[config.mk]
export PLATFORM = ihp-sg13g2
export DESIGN_NAME = dds_modulator_flat
export DESIGN_NICKNAME = d
export VERILOG_FILES = /design/src/rtl/dds_modulator_if.sv /design/src/rtl/dds_modulator.sv /design/src/flat_wrapper.sv
export SDC_FILE = /design/constraint.sdc
export NUM_CORES = 1
export LEC_CHECK = 0
export BUFFER_PORTS_ARGS = -buffer_cell sg13g2_buf_4
export CAP_MARGIN = 20
export CORE_MARGIN = 22
export CORE_UTILIZATION = 30
export CTS_CLUSTER_SIZE = 7
export DETAILED_ROUTE_END_ITERATION = 10
export PLACE_DENSITY = 0.55
export SLEW_MARGIN = 10
export SYNTH_ARGS = -nofsm -noshare
export SYNTH_HDL_FRONTEND = slang
export SYNTH_SLANG_ARGS = --single-unit
export TNS_END_PERCENT = 20
[constraint.sdc]
create_clock -name i_clk -period 3 [get_ports i_clk]
set_input_delay 0.75 -clock i_clk [delete_from_list [all_inputs] [get_ports i_clk]]
set_output_delay 0.75 -clock i_clk [all_outputs]
set_load 0.005 [all_outputs]
[src/rtl/dds_modulator_if.sv]
// Control and sample bus of the DDS modulator: host-side controls in, DAC-side samples out.
interface dds_modulator_if #(
    parameter int unsigned PHASE_W = 32
) ();
    logic               i_en;
    logic [1:0]         i_mode;
    logic [PHASE_W-1:0] i_fword0;
    logic [PHASE_W-1:0] i_fword1;
    logic               i_data_sel;
    logic               i_data_in;
    logic [9:0]         o_dac_data;
    logic               o_sample_vld;
    logic               o_sym_strobe;
    logic               o_cur_bit;

    modport master (
        output i_en, i_mode, i_fword0, i_fword1, i_data_sel, i_data_in,
        input  o_dac_data, o_sample_vld, o_sym_strobe, o_cur_bit
    );

    modport slave (
        input  i_en, i_mode, i_fword0, i_fword1, i_data_sel, i_data_in,
        output o_dac_data, o_sample_vld, o_sym_strobe, o_cur_bit
    );
endinterface

[src/rtl/dds_modulator.sv]
// DDS sine carrier with ASK/FSK/BPSK keying from a PN7 or external symbol stream.
// Three-stage sample pipeline: quadrant/address fold, quarter-wave ROM, offset-binary output.
module dds_modulator #(
    parameter int unsigned PHASE_W = 32,
    parameter int unsigned SYM_DIV = 50000,
    parameter logic [6:0]  PN_SEED = 7'h7F
) (
    input  logic           i_clk,
    input  logic           i_rst_n,
    dds_modulator_if.slave bus
);
    localparam int unsigned    CntW    = $clog2(SYM_DIV);
    localparam logic [CntW-1:0] SymLast = CntW'(SYM_DIV - 1);

    // Elaboration-time round(511*sin(pi/2*(k+0.5)/256)) in Q30 fixed point (Taylor to x^17).
    function automatic logic [8:0] quarter_sine(input int unsigned k);
        longint x;
        longint x2;
        longint term;
        longint sum;
        x    = (64'sd3373259426 * longint'(2 * k + 1)) / 64'sd1024;
        x2   = (x * x) >>> 30;
        term = x;
        sum  = x;
        for (int n = 1; n <= 8; n++) begin
            term = -((term * x2) >>> 30) / longint'(2 * n * (2 * n + 1));
            sum  = sum + term;
        end
        return 9'((sum * 64'sd511 + (64'sd1 <<< 29)) >>> 30);
    endfunction

    logic [8:0] w_rom [256];
    for (genvar k = 0; k < 256; k++) begin : g_rom
        assign w_rom[k] = quarter_sine(k);
    end

    logic [PHASE_W-1:0] r_phase_acc;
    logic [CntW-1:0]    r_sym_cnt;
    logic [6:0]         r_pn;
    logic               r_cur_bit;
    logic               r_s1_neg;
    logic [7:0]         r_s1_addr;
    logic [1:0]         r_s1_mode;
    logic               r_s1_bit;
    logic [8:0]         r_s2_m;
    logic               r_s2_neg;
    logic               r_s2_mute;
    logic [9:0]         r_dac;
    logic [2:0]         r_vld;

    logic               w_sym_end;
    logic               w_new_bit;
    logic [PHASE_W-1:0] w_inc;
    logic [1:0]         w_q;
    logic [7:0]         w_addr;
    logic [9:0]         w_dac;
    logic               w_unused_phase;

    assign w_sym_end      = (r_sym_cnt == SymLast);
    assign w_new_bit      = bus.i_data_sel ? bus.i_data_in : r_pn[6];
    assign w_inc          = (bus.i_mode == 2'b10 && r_cur_bit) ? bus.i_fword1 : bus.i_fword0;
    assign w_unused_phase = ^r_phase_acc[PHASE_W-11:0];

    // BPSK rotates by two quadrants; odd quadrants read the quarter table backwards.
    always_comb begin
        w_q    = r_phase_acc[PHASE_W-1 -: 2];
        w_addr = r_phase_acc[PHASE_W-3 -: 8];
        if (bus.i_mode == 2'b11 && r_cur_bit) begin
            w_q = w_q + 2'd2;
        end
        if (w_q[0]) begin
            w_addr = 8'd255 - w_addr;
        end
    end

    always_comb begin
        w_dac = 10'd512;
        if (!r_s2_mute) begin
            w_dac = r_s2_neg ? (10'd512 - {1'b0, r_s2_m}) : (10'd512 + {1'b0, r_s2_m});
        end
    end

    always_ff @(posedge i_clk) begin
        if (!i_rst_n) begin
            r_phase_acc <= '0;
            r_sym_cnt   <= '0;
            r_pn        <= PN_SEED;
            r_cur_bit   <= 1'b0;
            r_s1_neg    <= 1'b0;
            r_s1_addr   <= '0;
            r_s1_mode   <= '0;
            r_s1_bit    <= 1'b0;
            r_s2_m      <= '0;
            r_s2_neg    <= 1'b0;
            r_s2_mute   <= 1'b0;
            r_dac       <= 10'd512;
        end else if (bus.i_en) begin
            r_phase_acc <= r_phase_acc + w_inc;
            if (w_sym_end) begin
                r_sym_cnt <= '0;
                r_cur_bit <= w_new_bit;
                r_pn      <= {r_pn[5:0], r_pn[6] ^ r_pn[5]};
            end else begin
                r_sym_cnt <= r_sym_cnt + 1'b1;
            end
            r_s1_neg  <= w_q[1];
            r_s1_addr <= w_addr;
            r_s1_mode <= bus.i_mode;
            r_s1_bit  <= r_cur_bit;
            r_s2_m    <= w_rom[r_s1_addr];
            r_s2_neg  <= r_s1_neg;
            r_s2_mute <= (r_s1_mode == 2'b01) && !r_s1_bit;
            r_dac     <= w_dac;
        end
    end

    // Valid keeps shifting while frozen so it drains three cycles after en drops.
    always_ff @(posedge i_clk) begin
        if (!i_rst_n) begin
            r_vld <= '0;
        end else begin
            r_vld <= {r_vld[1:0], bus.i_en};
        end
    end

    assign bus.o_dac_data   = r_dac;
    assign bus.o_sample_vld = r_vld[2];
    assign bus.o_sym_strobe = bus.i_en && w_sym_end;
    assign bus.o_cur_bit    = r_cur_bit;
endmodule

[src/flat_wrapper.sv]
// flat-port wrapper written by rule: the top's interface ports become plain ports
module dds_modulator_flat 
#(
    parameter int unsigned PHASE_W = 32,
    parameter int unsigned SYM_DIV = 50000,
    parameter logic [6:0]  PN_SEED = 7'h7F
)
  (i_clk, i_rst_n, bus_i_en, bus_i_mode, bus_i_fword0, bus_i_fword1, bus_i_data_sel, bus_i_data_in, bus_o_dac_data, bus_o_sample_vld, bus_o_sym_strobe, bus_o_cur_bit);
  dds_modulator_if #(.PHASE_W(PHASE_W)) bus_i ();
  input  logic i_clk;
  input  logic i_rst_n;
  input wire logic [$bits(bus_i.i_en)-1:0] bus_i_en;
  input wire logic [$bits(bus_i.i_mode)-1:0] bus_i_mode;
  input wire logic [$bits(bus_i.i_fword0)-1:0] bus_i_fword0;
  input wire logic [$bits(bus_i.i_fword1)-1:0] bus_i_fword1;
  input wire logic [$bits(bus_i.i_data_sel)-1:0] bus_i_data_sel;
  input wire logic [$bits(bus_i.i_data_in)-1:0] bus_i_data_in;
  output wire logic [$bits(bus_i.o_dac_data)-1:0] bus_o_dac_data;
  output wire logic [$bits(bus_i.o_sample_vld)-1:0] bus_o_sample_vld;
  output wire logic [$bits(bus_i.o_sym_strobe)-1:0] bus_o_sym_strobe;
  output wire logic [$bits(bus_i.o_cur_bit)-1:0] bus_o_cur_bit;
  assign bus_i.i_en = bus_i_en;
  assign bus_i.i_mode = bus_i_mode;
  assign bus_i.i_fword0 = bus_i_fword0;
  assign bus_i.i_fword1 = bus_i_fword1;
  assign bus_i.i_data_sel = bus_i_data_sel;
  assign bus_i.i_data_in = bus_i_data_in;
  assign bus_o_dac_data = bus_i.o_dac_data;
  assign bus_o_sample_vld = bus_i.o_sample_vld;
  assign bus_o_sym_strobe = bus_i.o_sym_strobe;
  assign bus_o_cur_bit = bus_i.o_cur_bit;
  dds_modulator #(.PHASE_W(PHASE_W), .SYM_DIV(SYM_DIV), .PN_SEED(PN_SEED)) u_core (.i_clk(i_clk), .i_rst_n(i_rst_n), .bus(bus_i));
endmodule
Word-level counts from Yosys, hierarchy flattened
Memories as Yosys holds them, arrays and structs flattened. A register that Yosys moved wholly into a read port is not among the register bits.
Cells that the tools add are included.
Widths: inputs -> output; s select.
{"block": "totals", "regBits": 83, "n_memories": 1, "mem_bits_ro": 2304, "output_inout_bits": 13, "wordCells": 39, "input_bits": 71}
{"name": "(no name shown)", "depth": 256, "width": 9, "read_ports": 1, "rd_ports_with_merged_regs": 1, "wr": 0, "line": "dds_modulator.sv:110", "source": "r_s2_m <= w_rom[r_s1_addr];"}
{"block": "classes", "add_sub_neg": 6, "muxes": 7, "eq_ne": 4, "bitwise": 2, "n_reduce_logical": 7}
{"cell": "$add 32x32->32", "count": 1}
{"cell": "$mux 32", "count": 1}
{"cell": "$mux 10", "count": 2}
{"cell": "$add 16x1->16 const B", "count": 1}
{"cell": "$eq 16x16->1 const B", "count": 1}
{"cell": "$mux 16", "count": 1}
{"cell": "$add 10x9->10 const A", "count": 1}
{"cell": "$sub 10x9->10 const A", "count": 1}
{"cell": "$not 8->9", "count": 1}
{"cell": "$mux 8", "count": 1}
{"cell": "$sub 8x8->8 const A", "count": 1}
{"cell": "$eq 2x2->1 const B", "count": 2}
{"cell": "$logic_and 1x1->1", "count": 4}
{"cell": "$add 2x2->2 const B", "count": 1}
{"cell": "$eq 2x1->1 const B", "count": 1}
{"cell": "$logic_not 1->1", "count": 2}
{"cell": "$mux 2", "count": 1}
{"cell": "$reduce_and 2->1", "count": 1}
{"cell": "$mux 1", "count": 1}
{"cell": "$xor 1x1->1", "count": 1}

Longest topological paths before layout
Gate-level depths: netlist (run 1).
{"block": "depth", "depth_word": 4, "ltp_mapped": 17, "mapped_depth_nobuf": 12}

Worst setup path after synthesis (run 1)
Ideal clock, no wire load.
{"block": "synth_path", "path_type": "input to register", "startpoint": "input bus_i_mode[0]", "endpoint": "register u_core.r_phase_acc[31]", "required_time_ns": 2.878, "n_path_buf": 4, "t_arrival_ns": 2.624, "setup_ns": 0.122, "path_stages": 15, "slack_ns": 0.254, "cell_sequence": "nand3b_1 -> buf_8 -> buf_16 -> mux2_1 -> and4_1 -> buf_2 -> nand4_1 -> nor3_2 -> o21ai_1 -> a22oi_1 -> or3_1 -> buf_2 -> mux2_1 -> a21oi_1 -> mux2_1"}
{"block": "synth_via", "elab_chain_cells": 4}
{"element": "from (decl)", "line": "flat_wrapper.sv:13", "source": "input wire logic [$bits(bus_i.i_mode)-1:0] bus_i_mode;"}
{"element": "$eq 2x2->1", "line": "dds_modulator.sv:61", "source": "assign w_inc = (bus.i_mode == 2'b10 && r_cur_bit) ? bus.i_fword1 : bus.i_fword0;"}
{"element": "$logic_and 1x1->1", "line": "dds_modulator.sv:61"}
{"element": "$mux 32", "line": "dds_modulator.sv:61"}
{"element": "$add 32x32->32", "line": "dds_modulator.sv:98", "source": "r_phase_acc <= r_phase_acc + w_inc;"}
{"element": "to (signal assigned)", "line": "dds_modulator.sv:98"}
{"element": "to (decl)", "line": "dds_modulator.sv:37", "source": "logic [PHASE_W-1:0] r_phase_acc;"}
No other way between the ends.
A chain may end at the register's enable or synchronous reset.

Final worst setup path (run 1)
{"block": "layout_path", "startpoint": "input bus_i_mode[0]", "endpoint": "register u_core.r_phase_acc[30]"}
Same word-level chain as after synthesis.

==> results of run 1 <==
## state kept, by name (all words and copies together) (netlist names)
signal / flops
u_core.bus.o_cur_bit: 1
u_core.bus.o_dac_data: 10
u_core.r_phase_acc: 32
u_core.r_pn: 7
u_core.r_s1_addr: 8
u_core.r_s1_bit: 1
u_core.r_s1_mode: 2
u_core.r_s1_neg: 1
u_core.r_s2_m: 9
u_core.r_s2_mute: 1
u_core.r_s2_neg: 1
u_core.r_sym_cnt: 16
u_core.r_vld: 3
## stage by stage
step                      std cells  utilization, %
final                          1410           35.47
after global routing           1410           35.47
after CTS                      1410           35.47
after detailed placement       1389           33.93
after global placement         1389           33.93
after floorplan                1291               -
## layout by cell type (no fill, tap or decap), drive strengths merged, types with 22 or more instances in the layout
master / count
a221oi: 29
a22oi: 32
inv: 43
mux2: 51
nand3: 50
xnor2: 42
xor2: 39
a21oi: 96
dfrbpq: 92
tiehi: 92
buf: 225
and2: 24
o21ai: 123
nor3: 33
nand2: 150
nand2b: 22
nor2: 173
## layout make-up
| type | count | area, um2 |
|---|---|---|
| clock buffers | 17 | 749.3 |
| clock inverters | 4 | 21.77 |
| fillers | 3361 | 32330 |
| inverters | 39 | 212.3 |
| multi-input cells | 958 | 9471 |
| flip-flops and latches | 92 | 4507 |
| tie cells | 92 | 667.7 |
| repair buffers | 208 | 2143 |
## worst max-delay path by stage
stage,endpoint,slack (ps),cells after the start
after global routing,u_core.r_phase_acc[30],8,14
after detailed placement,u_core.r_phase_acc[30],-90,14
after CTS,u_core.r_phase_acc[30],220,14
after floorplan,u_core.r_phase_acc[31],250,15
final,u_core.r_phase_acc[30],190,15
after global placement,u_core.r_phase_acc[30],-20,15
## kinds of logic after synthesis
kind of cell    Yosys count
flops                    92
simple gates            527
compound gates          299
xor+xnor                 81
buf+inv                 149
mux                      51
other cells               1
## layer usage
metal   track usage (%)  up-vias
Metal1                -     4480
Metal2            15.20     3831
Metal3            10.36      161
Metal4          0.05392        0
Metal5                0        -
## report_power, final
part,internal (mW),switching [mW]
sequential,1.77,0.0787
clock,0.802,0.388
combinational,0.376,0.510
total,2.95,0.976
==> impl_metrics.tcl, run 1 <==
set metrics [dict create \
    ant_nets 0 \
    drive_gt1_share_pct 8.440 \
    peakVddDrop_v 0.005013 \
    crit_start "bus_i_mode[0]" \
    power_mw 3.927 \
    final_cell_area_um2 17770 \
    cts.htree.levels 4 \
    drt_iter0_drc 413 \
    drc 0 \
    die-area_um2 72210 \
    setup-violations-final 0 \
    yosys.area.top_type "dfrbpq_1" \
    timing.critical_path.from_type "primary input" \
    synth_warnings 1 \
    hold_buffers 0 \
    holdCritPathClass "reg -> reg" \
    required_ps 3170 \
    maxCapViolations 0 \
    finalHoldViolCount 0 \
    die_w_um 268.7 \
    whs_ps 261.0 \
    viasPerCell 6.009 \
    fin_nets 1479 \
    tns_ps 0 \
    worst_slew_pin_slew_ps 382.3 \
    crit_type "in -> reg" \
    outcome "finished with violations" \
    grt_max_degree 17 \
    r2r_slack_ps 490 \
    path_clk_slew_ps 30 \
    violations "fanout limit" \
    synth-xor-area-share_pct 7.761 \
    cts.sinks 92 \
    path_cells "buf_4 -> nand3b_1 -> buf_1 -> buf_1 -> mux2_1 -> nand2_1 -> o21ai_1 -> o21ai_1 -> nor3_2 -> o21ai_1 -> a22oi_1 -> or3_2 -> nand4_1 -> a21o_1 -> a21oi_2" \
    dp.final_hpwl_um 27340 \
    yosysSeqAreaShare_pct 29.75 \
    postSynthAreaPerCell_um2 12.63 \
    relSlewSlack_pct 84.75 \
    synth_comb_area_leader "simple AND/OR/NAND/NOR gates" \
    clk_latency_ps 300 \
    gp_congestion 0.5303 \
    grt_pass1_vias 8764 \
    synthMuxAreaShare_pct 6.144 \
    wl_metal4_um 841 \
    fmax_mhz 355.3 \
    cts_setup_buffers 0 \
    finClkSkew_ps 14.39 \
    critPathSlowestCell "nor3_2" \
    portBuffers 83 \
    power.density_nw_per_um2 221.0 \
    synth.distinct_cells 37 \
    initial_utilization_pct 30.24 \
    syn_area_um2 15150 \
    wl_per_cell_um 24.06 \
    grt_overflow 0 \
    synthTopCellsByArea "dfrbpq_1 (30%), nor2_1 (8.2%), o21ai_1 (7.4%)" \
    rsz0062_at_grt "false" \
    place_area_um2 17000 \
    hold_start "u_core.r_vld[0]" \
    hold_end "u_core.r_vld[1]" \
    antenna_found_initial 0 \
    reg2reg_depth 14 \
    setup_ws_ps 185.5 \
    drv_fanout 1 \
    crit_fanout 7 \
    tapCellCount 0 \
    netlist_instances 1200 \
    synth-seq-cells 92 \
    slew_viol_final 0 \
    grt_pass1_wl_um 54830 \
    min_period_over_period_pct 93.82 \
    yosys.area_share.simple_pct 28.76 \
    synth_compound_area_share_pct 19.85 \
    synth_most_common_cell "nor2_1" \
    fin_crit_ps 2815 \
    path_delay_family "compound AO/OA/AOI/OAI gates" \
    numCtsBuffers 17 \
    antenna_cells 0 \
    metal2_length_um 17780 \
    cts_resized 0 \
    tritoncts "done" \
    leakagePower_nw 2085 \
    synth_top_area_share_pct 29.75 \
    pre_cts_ws_ps -88.55 \
    fp-row-count 59 \
    wirelength_um 33920 \
    cp-end-kind "flop" \
    area_growth_pct 17.31 \
    ys.flop_type "dfrbpq_1" \
    routed-via-count 8472 \
    coreArea_um2 50100 \
    cts_buffer_depth 2 \
    track_usage_pct 6.279 \
    topRoutingLayerUsed "Metal4" \
    yosys-top-cells-count "nor2_1 (172), nand2_1 (150), o21ai_1 (123)" \
    hold_depth 1 \
    crit_buf_inv 3 \
    crit_path_frequent_cell "o21ai_1" \
    fp.dieH_um 268.7 \
    clock-root-buffer "buf_8" \
    wl_metal3_um 15300 \
    worstReg2RegEnd "u_core.r_phase_acc[30]" \
    crit_path_max_incr_delay_ps 260 \
    arrival_ps 2980 \
    r2r_start "u_core.bus.o_cur_bit" \
    io-pin-count 84 \
    drt_pass1_iterations 5 \
]
(Power assumes the default switching activity.)
==> run 2, diff against run 1 <==
==> constraint.sdc (replaced) <==
create_clock -name i_clk -period 3 [get_ports i_clk]
set_input_delay 0.6 -clock i_clk [delete_from_list [all_inputs] [get_ports i_clk]]
set_output_delay 0.6 -clock i_clk [all_outputs]
set_load 0.005 [all_outputs]
==> impl_metrics.tcl, run 2 (synthesis gave the netlist of run 1 again) <==
set metrics [dict create \
    hold_start "u_core.r_vld[1]" \
    arrival_ps 2830 \
    portBuffers 83 \
    whs_ps 263.9 \
    ant_nets 0 \
    critPathSlowestCell "o21ai_1" \
    internal-power_mw 2.945 \
    path_delay_family "compound AO/OA/AOI/OAI gates" \
    wirelength_um 33260 \
    largest_reg_flops 32 \
    clk_latency_ps 300 \
    antenna_found_initial 0 \
    r2r_start "u_core.bus.o_cur_bit" \
    power_frac_seq_pct 47.3 \
    peakVddDrop_v 0.004263 \
    final_cell_area_um2 17670 \
    antenna_cells 0 \
    grt_max_degree 17 \
    crit_path_max_incr_delay_ps 230 \
    wl_per_cell_um 23.88 \
    path_clk_slew_ps 30 \
    tritoncts "done" \
    reg2reg_depth 14 \
    finClkSkew_ps 10.59 \
    path_cells "buf_4 -> nand3b_1 -> buf_2 -> mux2_1 -> a221oi_1 -> nand2_1 -> o21ai_1 -> buf_1 -> o21ai_1 -> o21ai_1 -> a21o_1 -> a221oi_1 -> or3_1 -> a21oi_1 -> mux2_1" \
    cts.htree.levels 4 \
    maxCapViolations 0 \
    worstReg2RegEnd "u_core.r_phase_acc[16]" \
    required_ps 3180 \
    cts_resized 0 \
    p_switching_uw 966.2 \
    coreArea_um2 50100 \
    die_w_um 268.7 \
    fmax_mhz 376.9 \
    drv_fanout 1 \
    p_clk_share_pct 30.2 \
    largest_register "u_core.r_phase_acc" \
    io-pin-count 84 \
    cts_setup_buffers 0 \
    r2r_slack_ps 430 \
    area_growth_pct 16.66 \
    dp.final_hpwl_um 27010 \
    drc 0 \
    routed-via-count 8473 \
    power.density_nw_per_um2 221.4 \
    hold_buffers 0 \
    hold_end "u_core.r_vld[2]" \
    relSlewSlack_pct 83.05 \
    grt_pass1_wl_um 53470 \
    crit_fanout 5 \
    setup-violations-final 0 \
    min_period_over_period_pct 88.45 \
    grt_pass1_vias 8628 \
    hold_depth 1 \
    place_area_um2 16900 \
    crit_buf_inv 3 \
    cp-end-kind "flop" \
    violations "fanout limit" \
    drive_gt1_share_pct 8.399 \
    slew_viol_final 0 \
    drt_pass1_iterations 4 \
    gp_congestion 0.5282 \
    holdCritPathClass "reg -> reg" \
    die-area_um2 72210 \
    crit_path_frequent_cell "o21ai_1" \
    finalHoldViolCount 0 \
    worst_slew_pin_slew_ps 424.9 \
    power.share.combinational_pct 22.5 \
    viasPerCell 6.083 \
    fp.dieH_um 268.7 \
    timing.critical_path.from_type "primary input" \
    cp.depth 15 \
    tapCellCount 0 \
    tns_ps 0 \
    numCtsBuffers 17 \
    drt_iter0_drc 601 \
    leakagePower_nw 2094 \
    fp-row-count 59 \
    cts.sinks 92 \
    outcome "finished with violations" \
    fin_util_pct 35.28 \
    clock-root-buffer "buf_8" \
    rsz0062_at_grt "false" \
    grt_overflow 0 \
    initial_utilization_pct 30.24 \
    mostFrequentLayoutCell "nor2_1" \
    fin_crit_ps 2654 \
    switching_share_pct 24.69 \
    fin_nets 1462 \
    track_usage_pct 6.113 \
    layout_common_cells "nor2_1 (172), nand2_1 (150), o21ai_1 (123)" \
    cts_buffer_depth 2 \
    crit_type "in -> reg" \
]
-- run 2: cell count changes in the layout (fill, tap and decap cells not counted) --
cell   delta
buf_2     -4
buf_1    -15
buf_8     +2
-- run 2: worst max path at each step --
stage | start | to | slack, ps
6_report | bus_i_mode[0] | u_core.r_phase_acc[16] | 350
5_1_grt | bus_i_mode[0] | u_core.r_phase_acc[16] | 160
4_1_cts | bus_i_mode[0] | u_core.r_phase_acc[16] | 380
3_5_place_dp | bus_i_mode[0] | u_core.r_phase_acc[16] | 60
2_1_floorplan | bus_i_mode[0] | u_core.r_phase_acc[31] | 400
3_3_place_gp | bus_i_mode[0] | u_core.r_phase_acc[30] | 110
-- run 2: area by class of cell --
class                      instances  area (um2)
multi-input combinational        958        9471
inverter                          39       212.3
sequential                        92        4507
fill                            3364       32430
clock buffer                      17       749.3
tie                               92       667.7
clock inverter                     4       21.77
timing repair buffer             191        2045
-- run 2: power by group through the flow --
stage	Clock, mW	Sequential, mW	Combinational [mW]
3_5_place_dp	0	1.87	0.865
3_3_place_gp	0	1.87	0.867
5_1_grt	1.25	1.86	0.979
2_1_floorplan	0	1.81	0.677
4_1_cts	1.21	1.85	0.870
6_report	1.18	1.85	0.879
-- run 2: metrics by stage --
step | setup WS [ps] | std cells | power [mW]
final | 346.5 | 1393 | 3.913
after global routing | 162.7 | 1393 | 4.095
after CTS | 381.7 | 1393 | 3.936
after detailed placement | 58.93 | 1372 | 2.733
after global placement | 114.7 | 1372 | 2.733
after floorplan | 403.9 | 1291 | 2.490
-- run 2: worst register-to-register path, delay by kind of cell, from the launching register on --
kind	cells	stage delay, ps
simple gates	3	430
buf+inv	2	310
compound gates	7	1090
mux	2	370
flops	1	260
-- run 2: layer usage --
metal	track usage (%)	routed length (um)	vias up
Metal1	-	-	4451
Metal2	15.09	17250	3837
Metal3	9.896	15020	185
Metal4	0	988	0
Metal5	0	0	-
==> run 3, diff against run 2 <==
--- a/config.mk
+++ b/config.mk
@@ -8,10 +8,10 @@
 export BUFFER_PORTS_ARGS = -buffer_cell sg13g2_buf_4
 export CAP_MARGIN = 20
 export CORE_MARGIN = 22
-export CORE_UTILIZATION = 30
+export CORE_UTILIZATION = 55
 export CTS_CLUSTER_SIZE = 7
 export DETAILED_ROUTE_END_ITERATION = 10
-export PLACE_DENSITY = 0.55
+export PLACE_DENSITY = 0.85
 export SLEW_MARGIN = 10
 export SYNTH_ARGS = -nofsm -noshare
 export SYNTH_HDL_FRONTEND = slang
==> impl_metrics.tcl, run 3 (synthesis gave the netlist of run 1 again) <==
set metrics [dict create \
    gr-usage-metal3_pct 14.69 \
    crit_path_frequent_cell "buf_4" \
    timing.critical_path.from_type "primary input" \
    routed-via-count 8805 \
    coreArea_um2 26920 \
    wirelength_um 32520 \
    arrival_ps 2880 \
    numCtsBuffers 17 \
    fin_nets 1467 \
    crit_type "in -> reg" \
    cp-end-kind "flop" \
    grt.busiest_layer "Metal2" \
    worst_slew_pin_slew_ps 375.4 \
    fp-row-count 43 \
    drive_gt1_share_pct 8.226 \
    n_fill_cell 1403 \
    pre_cts_ws_ps 31.82 \
    metal4_usage_pct 0.1101 \
    maxCapViolations 0 \
    slew_viol_final 0 \
    finClkSkew_ps 14.96 \
    min_period_over_period_pct 90.34 \
    outcome "finished with violations" \
    largest_register "u_core.r_phase_acc" \
    tritoncts "done" \
    viasPerCell 6.298 \
    drt_iter0_drc 577 \
    die-area_um2 44090 \
    largest_reg_flops 32 \
    layout_common_cells "nor2_1 (172), nand2_1 (150), o21ai_1 (123)" \
    die_w_um 210.0 \
    crit_fanout 8 \
    r2r_slack_ps 410 \
    violations "fanout limit" \
    clk_latency_ps 300 \
    initial_utilization_pct 56.29 \
    dp.final_hpwl_um 25460 \
    grt_overflow 0 \
    tns_ps 0 \
    leakagePower_nw 678.8 \
    ant_nets 0 \
    setup-violations-final 0 \
    portBuffers 83 \
    hold_buffers 0 \
    grt_max_degree 17 \
    drv_fanout 1 \
    holdCritPathClass "reg -> reg" \
    fmax_mhz 369.0 \
    clock-root-buffer "buf_8" \
    required_ps 3170 \
    antenna_found_initial 0 \
    path_clk_slew_ps 30 \
    cts_setup_buffers 0 \
    finalHoldViolCount 0 \
    relSlewSlack_pct 85.03 \
    grt_pass1_vias 8431 \
    reg2reg_depth 15 \
    metal2_length_um 16670 \
    fin_crit_ps 2710 \
    tapCellCount 0 \
    area_growth_pct 16.69 \
    hold_depth 1 \
    setup_ws_ps 289.7 \
    io-pin-count 84 \
    track_usage_pct 9.636 \
    gp_congestion 0.5773 \
    cts_resized 0 \
    wl_per_cell_um 23.26 \
    drc 0 \
    peakVddDrop_v 0.01219 \
    whs_ps 261.5 \
    crit_path_max_incr_delay_ps 250 \
    cts.htree.levels 4 \
    wl_metal4_um 2062 \
    path_cells "buf_4 -> nand3b_1 -> buf_4 -> buf_4 -> buf_1 -> mux2_1 -> a221oi_1 -> nand2b_1 -> a221oi_1 -> nor3_1 -> o21ai_1 -> a22oi_1 -> or3_2 -> a21o_1 -> a21o_1 -> a21oi_2" \
    mostFrequentLayoutCell "nor2_1" \
    power.density_nw_per_um2 221.6 \
    critPathSlowestCell "a221oi_1" \
    fp.dieH_um 210.0 \
    cts_buffer_depth 2 \
    cts.sinks 92 \
    antenna_cells 0 \
    wl_metal3_um 13740 \
    rsz0062_at_grt "false" \
    grt_use_metal2_pct 24.91 \
    grt_pass1_wl_um 51700 \
    drt_pass1_iterations 5 \
]
==> run 3: cell types whose count changed in the layout (fill, tap and decap cells not counted), sizes merged <==
| cell | before | now |
|---|---|---|
| buf | 208 | 213 |
==> run 3: per-stage QoR <==
step	instance area (um2)	power (mW)	instances	utilization, %
floorplan	15810	2.490	1291	-
global placement	16910	2.698	1377	62.82
detailed placement	16910	2.722	1377	62.82
CTS	17680	3.916	1398	65.68
global route	17680	4.078	1398	65.68
finish	17680	3.917	1398	65.68
==> run 3: layout make-up <==
| type | instances | area [um2] | area share [%] |
|---|---|---|---|
| Clock buffer | 17 | 749.3 | 4.239 |
| Clock inverter | 4 | 21.77 | 0.1232 |
| Inverter | 39 | 212.3 | 1.201 |
| Multi-Input combinational cell | 958 | 9471 | 53.57 |
| Sequential cell | 92 | 4507 | 25.49 |
| Tie cell | 92 | 667.7 | 3.777 |
| Timing Repair Buffer | 196 | 2050 | 11.60 |
==> run 3: worst max-delay path, delay by kind of cell <==
kind / cells / cell delay [ps]
muxes: 1 / 190
AOI/OAI and AO/OA: 7 / 980
and+or+nand+nor: 4 / 680
buffers and inverters: 4 / 430
==> run 3: routing by layer <==
layer   part of all wire [%]  vias up
Metal3                    42      394
Metal4                   6.3        8
Metal1                     -     4460
Metal5                  0.11        -
Metal2                    51     3943
==> run 3: final timing paths <==
path,start,end
min,u_core.r_vld[0],u_core.r_vld[1]
min reg2reg,u_core.r_vld[0],u_core.r_vld[1]
max reg2reg,u_core.bus.o_cur_bit,u_core.r_phase_acc[30]
max,bus_i_mode[0],u_core.r_phase_acc[30]
==> run 3: power by group <==
| part | internal (mW) | switching (mW) |
|---|---|---|
| Clock | 0.801 | 0.377 |
| Combinational | 0.373 | 0.515 |
| Sequential | 1.77 | 0.0780 |
